File: config.mk
export PLATFORM = ihp-sg13g2
export DESIGN_NAME = hazard_stall_ctrl
export DESIGN_NICKNAME = d
export VERILOG_FILES = /design/src/rtl/hazard_pkg.sv /design/src/rtl/muldiv_wait_counter.sv /design/src/rtl/hazard_stall_ctrl.sv
export SDC_FILE = /design/constraint.sdc
export NUM_CORES = 1
export LEC_CHECK = 0
export ABC_CLOCK_PERIOD_IN_PS = 1030
export BUFFER_PORTS_ARGS = -buffer_cell sg13g2_buf_2
export CAP_MARGIN = 10
export CORE_UTILIZATION = 36
export CTS_CLUSTER_DIAMETER = 100
export DETAILED_ROUTE_END_ITERATION = 6
export HOLD_SLACK_MARGIN = 0.06
export MAX_ROUTING_LAYER = Metal4
export PLACE_DENSITY = 0.85
export SETUP_SLACK_MARGIN = 0.02
export SYNTH_ARGS = -nofsm -noshare
export SYNTH_HDL_FRONTEND = slang
export SYNTH_SLANG_ARGS = --single-unit
File: constraint.sdc
create_clock -name CLK -period 1.03 [get_ports CLK]
set_clock_uncertainty 0.05 [all_clocks]
set_input_delay 0.206 -clock CLK [delete_from_list [all_inputs] [get_ports CLK]]
set_output_delay 0.206 -clock CLK [all_outputs]
set_load 0.01 [all_outputs]
File: src/rtl/hazard_pkg.sv
// rtl/hazard_pkg.sv - shared types and constants for the pipeline stall/flush controller
package hazard_pkg;

  typedef enum logic {
    RUN         = 1'b0,
    MULDIV_WAIT = 1'b1
  } state_t;

  localparam int DEF_MUL_CYCLES = 2;
  localparam int DEF_DIV_CYCLES = 33;

  localparam logic [31:0] NOP_INSTR = 32'h00000013;

  typedef struct packed {
    logic pc_we;
    logic ifid_we;
    logic ifid_flush;
    logic idex_we;
    logic idex_flush;
    logic exmem_bubble;
    logic muldiv_done;
  } ctrl_t;

  localparam ctrl_t CTL_DEFAULT = '{pc_we: 1'b1, ifid_we: 1'b1, ifid_flush: 1'b0, idex_we: 1'b1,
                                    idex_flush: 1'b0, exmem_bubble: 1'b0, muldiv_done: 1'b0};
  localparam ctrl_t CTL_RESET   = '{pc_we: 1'b0, ifid_we: 1'b0, ifid_flush: 1'b1, idex_we: 1'b0,
                                    idex_flush: 1'b1, exmem_bubble: 1'b1, muldiv_done: 1'b0};
  // Upstream frozen while the M-unit occupies EX; EX/MEM receives NOPs.
  localparam ctrl_t CTL_HOLD    = '{pc_we: 1'b0, ifid_we: 1'b0, ifid_flush: 1'b0, idex_we: 1'b0,
                                    idex_flush: 1'b0, exmem_bubble: 1'b1, muldiv_done: 1'b0};

endpackage

File: src/rtl/muldiv_wait_counter.sv
// rtl/muldiv_wait_counter.sv - remaining-cycle counter for multi-cycle M-extension ops
module muldiv_wait_counter #(
  parameter int CNT_W = 6
) (
  input  logic             clk,
  input  logic             rst_n,
  input  logic             load,
  input  logic [CNT_W-1:0] load_val,
  input  logic             dec,
  output logic [CNT_W-1:0] cnt,
  output logic             zero
);

  always_ff @(posedge clk or negedge rst_n) begin
    if (!rst_n) begin
      cnt <= '0;
    end else if (load) begin
      cnt <= load_val;
    end else if (dec && (cnt != '0)) begin
      cnt <= cnt - 1'b1;
    end
  end

  assign zero = (cnt == '0);

endmodule

File: src/rtl/hazard_stall_ctrl.sv
// rtl/hazard_stall_ctrl.sv - merges load-use, redirect and MUL/DIV stalls into stage enables/flushes
// Optional HAZARD_PERF_CNT_EN adds three saturating 32-bit performance counters.
module hazard_stall_ctrl
  import hazard_pkg::*;
#(
  parameter int MUL_CYCLES = DEF_MUL_CYCLES,
  parameter int DIV_CYCLES = DEF_DIV_CYCLES,
  parameter int CNT_W      = $clog2(DIV_CYCLES + 1)
) (
  input  logic        CLK,
  input  logic        RESET,
  input  logic        BUBBLE,
  input  logic        BRANCH_TAKEN,
  input  logic        MULDIV_REQ,
  input  logic        MULDIV_IS_DIV,
  output logic        PC_WRITE_EN,
  output logic        IFID_WRITE_EN,
  output logic        IFID_FLUSH,
  output logic        IDEX_WRITE_EN,
  output logic        IDEX_FLUSH,
  output logic        EXMEM_BUBBLE,
  output logic        MULDIV_DONE,
  output logic [31:0] LOAD_STALL_CNT,
  output logic [31:0] MULDIV_STALL_CNT,
  output logic [31:0] FLUSH_CNT
);

  localparam bit MUL_STALLS = (MUL_CYCLES >= 2);
  localparam bit DIV_STALLS = (DIV_CYCLES >= 2);
  localparam logic [CNT_W-1:0] MUL_LOAD = MUL_STALLS ? CNT_W'(MUL_CYCLES - 2) : '0;
  localparam logic [CNT_W-1:0] DIV_LOAD = DIV_STALLS ? CNT_W'(DIV_CYCLES - 2) : '0;

  state_t           state, state_nxt;
  logic             cnt_load, cnt_dec, cnt_zero;
  logic [CNT_W-1:0] cnt_load_val, cnt;
  logic             req_stalls;
  ctrl_t            ctl;

  assign req_stalls = MULDIV_IS_DIV ? DIV_STALLS : MUL_STALLS;

  muldiv_wait_counter #(.CNT_W(CNT_W)) u_wait_cnt (
    .clk      (CLK),
    .rst_n    (RESET),
    .load     (cnt_load),
    .load_val (cnt_load_val),
    .dec      (cnt_dec),
    .cnt      (cnt),
    .zero     (cnt_zero)
  );

  always_ff @(posedge CLK or negedge RESET) begin
    if (!RESET) begin
      state <= RUN;
    end else begin
      state <= state_nxt;
    end
  end

  always_comb begin
    state_nxt    = state;
    cnt_load     = 1'b0;
    cnt_load_val = '0;
    cnt_dec      = 1'b0;
    case (state)
      RUN: begin
        if (!BRANCH_TAKEN && !BUBBLE && MULDIV_REQ && req_stalls) begin
          state_nxt    = MULDIV_WAIT;
          cnt_load     = 1'b1;
          cnt_load_val = MULDIV_IS_DIV ? DIV_LOAD : MUL_LOAD;
        end
      end
      MULDIV_WAIT: begin
        if (cnt_zero) begin
          state_nxt = RUN;
        end else begin
          cnt_dec = 1'b1;
        end
      end
      default: state_nxt = RUN;
    endcase
  end

  // Redirect beats load-use beats M-op; a single-cycle M-op completes without stalling.
  always_comb begin
    ctl = CTL_DEFAULT;
    if (!RESET) begin
      ctl = CTL_RESET;
    end else begin
      case (state)
        RUN: begin
          if (BRANCH_TAKEN) begin
            ctl.ifid_flush = 1'b1;
            ctl.idex_flush = 1'b1;
          end else if (BUBBLE) begin
            ctl.pc_we      = 1'b0;
            ctl.ifid_we    = 1'b0;
            ctl.idex_flush = 1'b1;
          end else if (MULDIV_REQ) begin
            if (req_stalls) begin
              ctl = CTL_HOLD;
            end else begin
              ctl.muldiv_done = 1'b1;
            end
          end
        end
        MULDIV_WAIT: begin
          if (cnt_zero) begin
            ctl.muldiv_done = 1'b1;
          end else begin
            ctl = CTL_HOLD;
          end
        end
        default: ctl = CTL_DEFAULT;
      endcase
    end
  end

  assign PC_WRITE_EN   = ctl.pc_we;
  assign IFID_WRITE_EN = ctl.ifid_we;
  assign IFID_FLUSH    = ctl.ifid_flush;
  assign IDEX_WRITE_EN = ctl.idex_we;
  assign IDEX_FLUSH    = ctl.idex_flush;
  assign EXMEM_BUBBLE  = ctl.exmem_bubble;
  assign MULDIV_DONE   = ctl.muldiv_done;

`ifdef HAZARD_PERF_CNT_EN
  logic ev_flush, ev_load;
  logic [31:0] load_cnt_q, mstall_cnt_q, flush_cnt_q;

  assign ev_flush = (state == RUN) && BRANCH_TAKEN;
  assign ev_load  = (state == RUN) && !BRANCH_TAKEN && BUBBLE;

  always_ff @(posedge CLK or negedge RESET) begin
    if (!RESET) begin
      load_cnt_q   <= '0;
      mstall_cnt_q <= '0;
      flush_cnt_q  <= '0;
    end else begin
      if (ev_load && (load_cnt_q != '1))             load_cnt_q   <= load_cnt_q + 1'b1;
      if (ctl.exmem_bubble && (mstall_cnt_q != '1))  mstall_cnt_q <= mstall_cnt_q + 1'b1;
      if (ev_flush && (flush_cnt_q != '1))           flush_cnt_q  <= flush_cnt_q + 1'b1;
    end
  end

  assign LOAD_STALL_CNT   = load_cnt_q;
  assign MULDIV_STALL_CNT = mstall_cnt_q;
  assign FLUSH_CNT        = flush_cnt_q;
`else
  assign LOAD_STALL_CNT   = '0;
  assign MULDIV_STALL_CNT = '0;
  assign FLUSH_CNT        = '0;
`endif

endmodule
==> flow_metrics.tcl, run 1 <==
set metrics [dict create \
    arrival_ns 0.88 \
    totalPowerFinal_mw 1.34 \
    die_y_um 99.4 \
    synth_cell_type_count 23 \
    vdd.ir_drop.worst_mv 3.14 \
    antenna_found_initial 0 \
    pre_cts_slack_ns -0.0102 \
    holdBufCountCts 0 \
    yosysSeqAreaShare 0.230 \
    syn_area_um2 1490 \
    required_ns 0.77 \
    finalSetupViolCount 6 \
    p_per_area_nw_per_um2 754 \
    cap_viol_max_count 0 \
    drt_iter0_markers 35 \
    drt_first_pass_iters 4 \
    drt-total-wl_um 4040 \
    clkPwrFrac 0.092 \
    num-fill-cells 249 \
    htreeDepth 1 \
    grt_max_degree 8 \
    cts_buffers 3 \
    crit_type "flip-flop to output pin" \
    status "complete, but fails checks" \
    cp_max_fo 4 \
    viasPerCell 3.47 \
    slowest_delay_ns 0.19 \
    cts_root_buffer "buf_2" \
    ys_seq_elements 7 \
    grt_pass1_wl_um 5350 \
    start_util 0.386 \
    ys_warn_count 1 \
    area_delta_synth_final_pct 18.9 \
    critPathSlowestCell "dfrbpq_2" \
    overflow 0 \
    rows 16 \
    fin_crit_sh 1.11 \
    final_nets 189 \
    antenna_cells 0 \
    crit_path_end_kind "output pin" \
    p_comb_frac 0.458 \
    die_w_um 99.4 \
    io_pins 109 \
    syn_avg_cell_area_um2 9.94 \
    violations "setup timing" \
    min_path_type "primary input to flip-flop" \
    post-route-worst-setup-slack_ns -0.111 \
    synthCells 150 \
    fmaxAchievable_ghz 0.877 \
    core_area_um2 3860 \
    sw_frac_of_total 0.357 \
    wl_per_cell_um 22.2 \
    vias 632 \
    drc 0 \
    path_cells "nor3_2 -> nand2_2 -> a221oi_1 -> buf_2" \
    grt_usage 0.0744 \
    fin_crit_ns 1.14 \
    synth_top_flop_cell "dfrbpq_1" \
    detail-route-antenna-nets 0 \
    cts.clk_slew.worst_paths_ns 0.05 \
    place_hpwl_um 3460 \
    slew_headroom 0.934 \
    p_int_mw 0.859 \
    seq_power_share 0.450 \
    drv_fanout 0 \
    rsz0062_at_grt "true" \
    cts_tree "done" \
    start_kind "flip-flop" \
    die_area_um2 9870 \
    worstMarginPinSlew_ns 0.166 \
    p_switching_mw 0.477 \
    clk_latency_ns 0.15 \
    n_tap_cell 0 \
    hold_viol 0 \
    clkSinkCount 7 \
    clock_path_buffers 2 \
    grt_pass1_vias 659 \
    port_buffers 12 \
    routabilityCongestion 0.739 \
    drv_slew 0 \
    leakage_nw 133 \
    drive_above_1_share 0.148 \
]
-- what timing repair did --
action / in CTS / in global routing
gates resized for setup: 5 / 1
endpoints found under the setup margin: 5 / 10
setup buffers: 9 / 1
pin swaps: 3 / 2
-- metal layers --
| layer | up-vias | track usage | wire length, um |
|---|---|---|---|
| Metal4 | 0 | 0.00102 | 104 |
| Metal1 | 348 | - | - |
| Metal2 | 262 | 0.150 | 2300 |
| Metal5 | - | - | 0 |
| Metal3 | 22 | 0.0729 | 1640 |
-- cell usage after synthesis, types with 2 or more instances --
cell type,number,area (um2)
nor2_1,2,14.5
nand3_1,4,36.3
a21oi_1,8,72.6
inv_1,6,32.7
nand2b_1,3,27.2
buf_1,97,704
dfrbpq_1,7,343
nand2_1,4,29.0
or2_1,2,18.1
nor3_1,2,18.1
o21ai_1,2,18.1
mux2_1,2,36.3
-- final cells by class --
cell class,instances,area [um2],area share
Clock buffer,3,27.2,0.0154
Clock inverter,1,5.44,0.00307
Inverter,6,32.7,0.0184
Multi-Input combinational cell,38,412,0.232
Sequential cell,7,348,0.197
Tie cell,96,697,0.393
Timing Repair Buffer,31,250,0.141
-- kinds of logic after synthesis --
kind of cell | Yosys count | share of synthesized area
buffers and inverters | 104 | 0.510
and+or+nand+nor | 24 | 0.152
AOI/OAI and AO/OA | 12 | 0.0791
DFF | 7 | 0.230
muxes | 2 | 0.0243
other | 1 | 0.00487
-- power groups by stage --
stage          registers [mW]  clock network [mW]  logic (mW)
2_1_floorplan           0.579                   0       0.477
3_3_place_gp            0.595                   0       0.499
3_5_place_dp            0.597                   0       0.506
4_1_cts                 0.597               0.125       0.572
5_1_grt                 0.609               0.138       0.682
6_report                0.601               0.123       0.612
-- critical path, delay by kind of cell (launching register included) --
family | cells | cell delay (ns)
buffers and inverters | 1 | 0.13
AO/OA/AOI/OAI | 1 | 0.18
AND/OR/NAND/NOR | 2 | 0.22
flip-flops | 1 | 0.19
-- metrics by stage --
step                      hold WS [ns]   util  instance area (um2)  setup TNS (ns)  std cells
after floorplan                  0.241      -                 2190         -0.0112        245
final                            0.190  0.459                 1770          -0.555        182
after detailed placement         0.281  0.424                 1640         -0.0102        168
after global placement           0.277  0.424                 1640               0        168
after CTS                        0.188  0.457                 1760          -0.368        181
after global routing             0.188  0.459                 1770           -1.06        182
-- flip-flops by register name, indices dropped and copies added, names as in the netlist --
register,cells
u_wait_cnt.cnt,6
state,1
-- path summary, 6_finish.rpt --
check                                                   start                             to  depth (start not counted)  slack, ns
min in group asynchronous                               RESET  u_wait_cnt.cnt[2]$_DFFE_PN0P_                          1       0.20
max in group asynchronous                               RESET  u_wait_cnt.cnt[4]$_DFFE_PN0P_                          2       0.56
worst max-delay path            u_wait_cnt.cnt[2]$_DFFE_PN0P_                  IFID_WRITE_EN                          4      -0.11
worst max register to register  u_wait_cnt.cnt[2]$_DFFE_PN0P_  u_wait_cnt.cnt[1]$_DFFE_PN0P_                         10      -0.08
worst min register to register  u_wait_cnt.cnt[1]$_DFFE_PN0P_  u_wait_cnt.cnt[1]$_DFFE_PN0P_                          2       0.31
worst min-delay path                            MULDIV_IS_DIV  u_wait_cnt.cnt[2]$_DFFE_PN0P_                          3       0.19
-- cells in the final DEF (no fill, tap or decap), types with 2 or more instances in the layout --
cell type  Yosys  routed
nor2_1         2       2
nand3_1        4       4
or2_1          2       2
buf_2          0      17
o21ai_1        2       2
nand2_1        4       4
inv_1          6       7
nor3_2         1       3
dfrbpq_2       0       3
mux2_1         2       2
tielo          1      96
nand2b_1       3       3
buf_1         97      17
a21oi_1        8       7
dfrbpq_1       7       4
Note: power is estimated with default switching activity, not from simulation.
==> run 2: changes to the inputs <==
ABC_AREA = 1   (was not set)
CORE_UTILIZATION = 37   (was 36)
GPL_TIMING_DRIVEN = 0   (was not set)
PLACE_DENSITY = 0.86   (was 0.85)
==> flow_metrics.tcl, run 2 <==
set metrics [dict create \
    multi_input_area_um2 437 \
    cts_tree "done" \
    fin_setup_tns_ns -1.26 \
    yosys-top-cells-area "buf_1, dfrbpq_1, nand2_1" \
    yosysSeqAreaShare 0.223 \
    viasPerCell 3.26 \
    syn_avg_cell_area_um2 9.57 \
    drive_above_1_share 0.119 \
    drv_fanout 0 \
    r2r_setup_slack_ns -0.08 \
    fin_crit_ns 1.24 \
    status "complete, but fails checks" \
    rows 16 \
    synthCells 161 \
    arrival_ns 0.98 \
    start_kind "flip-flop" \
    synth_top_flop_cell "dfrbpq_1" \
    largest_register "u_wait_cnt.cnt" \
    grt_pass1_wl_um 6850 \
    holdBufCountCts 0 \
    io_pins 109 \
    leakage_nw 88.4 \
    routabilityCongestion 0.740 \
    detail-route-antenna-nets 0 \
    worstMarginPinSlew_ns 0.161 \
    clk_latency_ns 0.15 \
    port_buffers 12 \
    rsz0062_at_grt "true" \
    clock_path_buffers 2 \
    grt_use_metal3 0.0935 \
    final_nets 292 \
    synth.most_common_cell "buf_1" \
    final_cell_mix "buf_1, tielo, buf_2" \
    ys_seq_elements 7 \
    ys_warn_count 1 \
    overflow 0 \
    largest_registers "u_wait_cnt.cnt: 6 flops, state: 1 flops" \
    n_tap_cell 0 \
    grt_pass1_vias 960 \
    fmaxAchievable_ghz 0.809 \
    drt-total-wl_um 4770 \
    yosys-top-cells-count "buf_1, nand2_1, inv_1, dfrbpq_1, nand3_1" \
    cap_viol_max_count 0 \
    antenna_cells 0 \
    finalSetupViolCount 11 \
    grt-busiest-layer "Metal2" \
    cp_max_fo 4 \
    num-fill-cells 247 \
    die_y_um 99.5 \
    violations "setup timing" \
    final_core_util 0.647 \
    die_area_um2 9910 \
    slew_headroom 0.936 \
    crit_path_end_kind "output pin" \
    synth_cell_type_count 18 \
    place_hpwl_um 4140 \
    pre_cts_slack_ns -0.216 \
    cts_root_buffer "buf_2" \
    final_common_cell "buf_1" \
    regArea_um2 348 \
    grt_usage 0.0916 \
    p_per_area_nw_per_um2 314 \
    post-route-worst-setup-slack_ns -0.206 \
    syn_area_um2 1540 \
    core_area_um2 3860 \
    htreeDepth 1 \
    cts_buffers 3 \
    die_w_um 99.5 \
    vias 928 \
    cts.clk_slew.worst_paths_ns 0.04 \
    largest_reg_flops 6 \
    clkSinkCount 7 \
    yosysTopAreaCellShare 0.457 \
    vdd.ir_drop.worst_mv 2.95 \
    wl_per_cell_um 16.7 \
    grt_max_degree 9 \
    drt_first_pass_iters 4 \
    hold_viol 0 \
    fin_crit_sh 1.20 \
    use_metal2 0.175 \
    required_ns 0.77 \
    synth_largest_area_cell "buf_1" \
    drt_iter0_markers 45 \
    antenna_found_initial 0 \
    drv_slew 0 \
    holdWs_ns 0.187 \
    area_delta_synth_final_pct 62.2 \
    drc 0 \
    grtUsagemetal4 0.00606 \
    crit_type "flip-flop to output pin" \
    min_path_type "primary input to asynchronous set/reset pin" \
    start_util 0.399 \
]
[run 2: cells by family (layout without fill, tap and decap cells)]
| group | Yosys count | count (layout) | synth area share |
|---|---|---|---|
| DFF | 7 | 7 | 0.223 |
| and+or+nand+nor | 34 | 34 | 0.197 |
| xor gates and xnor gates | 3 | 3 | 0.0283 |
| other | 1 | 96 | 0.00471 |
| buffers and inverters | 108 | 137 | 0.498 |
| AOI/OAI and AO/OA | 8 | 8 | 0.0495 |
[run 2: final timing paths]
path                                          startpoint                             to  cells past startpoint
max in group asynchronous                          RESET  u_wait_cnt.cnt[3]$_DFFE_PN0P_                      2
min in group CLK           u_wait_cnt.cnt[5]$_DFFE_PN0P_  u_wait_cnt.cnt[5]$_DFFE_PN0P_                      2
setup / recovery           u_wait_cnt.cnt[1]$_DFFE_PN0P_                   EXMEM_BUBBLE                      7
setup reg to reg                         state$_DFF_PN0_  u_wait_cnt.cnt[2]$_DFFE_PN0P_                      8
hold / removal                                     RESET  u_wait_cnt.cnt[2]$_DFFE_PN0P_                      1
hold reg to reg            u_wait_cnt.cnt[5]$_DFFE_PN0P_  u_wait_cnt.cnt[5]$_DFFE_PN0P_                      2
[run 2: stage by stage]
| step | area [um2] | cells | power (mW) |
|---|---|---|---|
| after floorplan | 2240 | 256 | 0.586 |
| after global placement | 2350 | 268 | 0.618 |
| after detailed placement | 2360 | 269 | 0.621 |
| after CTS | 2490 | 284 | 0.755 |
| after global routing | 2500 | 285 | 0.838 |
| final | 2500 | 285 | 0.784 |
[run 2: what timing repair did]
item	in CTS	in global routing
resized for setup	6	1
setup endpoints to repair	12	13
setup buffers	12	4
pin swaps	7	2
[run 2: metal layers]
layer | up-vias | part of all wire | routed length (um)
Metal3 | 30 | 0.41 | 1960
Metal2 | 344 | 0.54 | 2600
Metal5 | - | 0 | 0
Metal1 | 554 | - | -
Metal4 | 0 | 0.045 | 216
[run 2: worst max-delay path: stages, from the launching register on]
cell      delay [ns]
dfrbpq_2        0.19
nor3_2          0.10
nand4_1         0.17
nand2_2         0.10
nand2_2         0.08
nor2_2          0.08
inv_2           0.03
buf_2           0.08
[run 2: final cells by class]
class                   count  area share
tie cells                  96       0.279
flip-flops and latches      7       0.139
multi-input cells          45       0.175
clock inverters             1     0.00218
repair buffers             25      0.0857
clock buffers               3      0.0109
plain buffers              97       0.282
inverters                  11      0.0261
[run 2: power by group]
part           internal [mW]  switching (mW)
Combinational          0.104           0.172
Sequential             0.381         0.00480
Clock                 0.0603          0.0618
==> run 3: changes to the inputs <==
CORE_UTILIZATION = 30   (was 37)
PLACE_DENSITY = 0.72   (was 0.86)
==> flow_metrics.tcl, run 3 (same netlist as run 2, synthesis figures left out) <==
set metrics [dict create \
    die_y_um 107 \
    drt_iter0_markers 14 \
    start_util 0.319 \
    r2r_setup_slack_ns 0.01 \
    hold_viol 0 \
    vias 892 \
    drc 0 \
    cts.clk_slew.worst_paths_ns 0.04 \
    final_nets 296 \
    grt_pass1_vias 906 \
    worstMarginPinSlew_ns 0.139 \
    crit_type "flip-flop to output pin" \
    viasPerCell 3.09 \
    dr_wl_metal4_um 58 \
    fmaxAchievable_ghz 0.823 \
    dp.cells 269 \
    routabilityCongestion 0.735 \
    detail-route-antenna-nets 0 \
    drive_above_1_share 0.156 \
    cp_max_fo 3 \
    htreeDepth 1 \
    clock_path_buffers 2 \
    crit_path_end_kind "output pin" \
    drt-total-wl_um 4630 \
    drt-metal2-wl_um 2630 \
    holdBufCountCts 0 \
    die_area_um2 11400 \
    rows 18 \
    route.metal3.wl_um 1950 \
    rsz0062_at_grt "true" \
    n_tap_cell 0 \
    finalSetupViolCount 5 \
    min_path_type "primary input to asynchronous set/reset pin" \
    slew_headroom 0.945 \
    area_delta_synth_final_pct 69.0 \
    largest_reg_flops 6 \
    antenna_cells 0 \
    fin_crit_ns 1.22 \
    drv_fanout 0 \
    final_cell_mix "buf_1, tielo, buf_2" \
    io_pins 109 \
    r2r_cells 8 \
    p_per_area_nw_per_um2 328 \
    slowest_delay_ns 0.19 \
    r2r-start "u_wait_cnt.cnt[0]$_DFFE_PN0P_" \
    die_w_um 107 \
    final_common_cell "buf_1" \
    clkSinkCount 7 \
    drt_first_pass_iters 4 \
    fin_crit_sh 1.18 \
    cts_root_buffer "buf_4" \
    totalPowerFinal_mw 0.855 \
    cts_tree "done" \
    status "complete, but fails checks" \
    instances_no_fill 289 \
    grt_pass1_wl_um 6550 \
    violations "setup timing" \
    timing.rr.end "u_wait_cnt.cnt[1]$_DFFE_PN0P_" \
    clk_latency_ns 0.16 \
    leakage_nw 149 \
    antenna_found_initial 0 \
    vdd.ir_drop.worst_mv 0.778 \
    post-route-worst-setup-slack_ns -0.185 \
    arrival_ns 0.96 \
    largest_register "u_wait_cnt.cnt" \
    port_buffers 12 \
    wl_per_cell_um 16.0 \
    cpMostUsedCell "nand2_2" \
    start_kind "flip-flop" \
    drv_slew 0 \
    path_cells "nor3_2 -> nand4_1 -> nand2_2 -> nand2_2 -> nor2_2 -> inv_2 -> buf_8" \
    cts_buffers 3 \
    cap_viol_max_count 0 \
    place_hpwl_um 4070 \
    grt_usage 0.0754 \
    grt_max_degree 9 \
    critPathSlowestCell "dfrbpq_2" \
    largest_registers "u_wait_cnt.cnt: 6 flops, state: 1 flops" \
    required_ns 0.77 \
    dr.max_layer_used "Metal4" \
    core_area_um2 4830 \
    overflow 0 \
]
## run 3: cell count changes in the layout (fill, tap and decap cells not counted)
cell      previous run  this run
buf_2               17        16
buf_4                1         4
buf_8                0         2
dfrbpq_1             4         3
dfrbpq_2             3         4
nand2_1             15        10
nand2_2              5        10
nor2_1               1         0
nor2_2               2         3
## run 3: worst max-delay path by stage
stage                             startpoint            to  slack, ns  cells past startpoint
4_1_cts        u_wait_cnt.cnt[0]$_DFFE_PN0P_  EXMEM_BUBBLE      -0.20                      7
6_report       u_wait_cnt.cnt[0]$_DFFE_PN0P_  EXMEM_BUBBLE      -0.19                      7
5_1_grt        u_wait_cnt.cnt[0]$_DFFE_PN0P_  EXMEM_BUBBLE      -0.26                      7
3_5_place_dp   u_wait_cnt.cnt[0]$_DFFE_PN0P_  EXMEM_BUBBLE      -0.24                      7
3_3_place_gp   u_wait_cnt.cnt[0]$_DFFE_PN0P_  EXMEM_BUBBLE      -0.25                      7
2_1_floorplan  u_wait_cnt.cnt[2]$_DFFE_PN0P_  EXMEM_BUBBLE      -0.03                      6
## run 3: timing repair
item,4_1_cts,5_1_grt
setup buffers,10,9
setup endpoints to repair,12,12
pin swaps,6,6
gates resized for setup,7,14
## run 3: worst max-delay path, delay by kind of cell (launching register included)
family,cells,cell delay [ns]
buffers and inverters,2,0.11
flip-flops,1,0.19
AND/OR/NAND/NOR,5,0.50
## run 3: area by class of cell
| cell class | count | area (um2) |
|---|---|---|
| plain buffers | 97 | 704 |
| clock buffers | 3 | 43.5 |
| clock inverters | 1 | 5.44 |
| fillers | 309 | 2230 |
| inverters | 11 | 65.3 |
| multi-input cells | 45 | 459 |
| flip-flops and latches | 7 | 350 |
| tie cells | 96 | 697 |
| repair buffers | 29 | 279 |
## run 3: metrics by stage
step | setup slack [ns] | cell area (um2) | hold slack (ns) | utilization | TNS, ns
after floorplan | -0.0285 | 2240 | 0.199 | - | -0.0385
after global routing | -0.257 | 2600 | 0.184 | 0.539 | -1.35
after CTS | -0.196 | 2500 | 0.181 | 0.518 | -0.842
after detailed placement | -0.240 | 2360 | 0.211 | 0.487 | -1.03
final | -0.185 | 2600 | 0.184 | 0.539 | -0.785
after global placement | -0.250 | 2350 | 0.215 | 0.486 | -0.991
## run 3: routing by layer
| layer | global-route usage | up-vias |
|---|---|---|
| Metal5 | - | - |
| Metal4 | 0 | 0 |
| Metal3 | 0.0827 | 12 |
| Metal2 | 0.141 | 314 |
| Metal1 | - | 566 |
## run 3: where the power goes
group | total (mW) | internal [mW] | switching, mW
combinational | 0.294 | 0.118 | 0.177
clock | 0.172 | 0.109 | 0.0631
sequential | 0.388 | 0.383 | 0.00535
total | 0.855 | 0.610 | 0.245
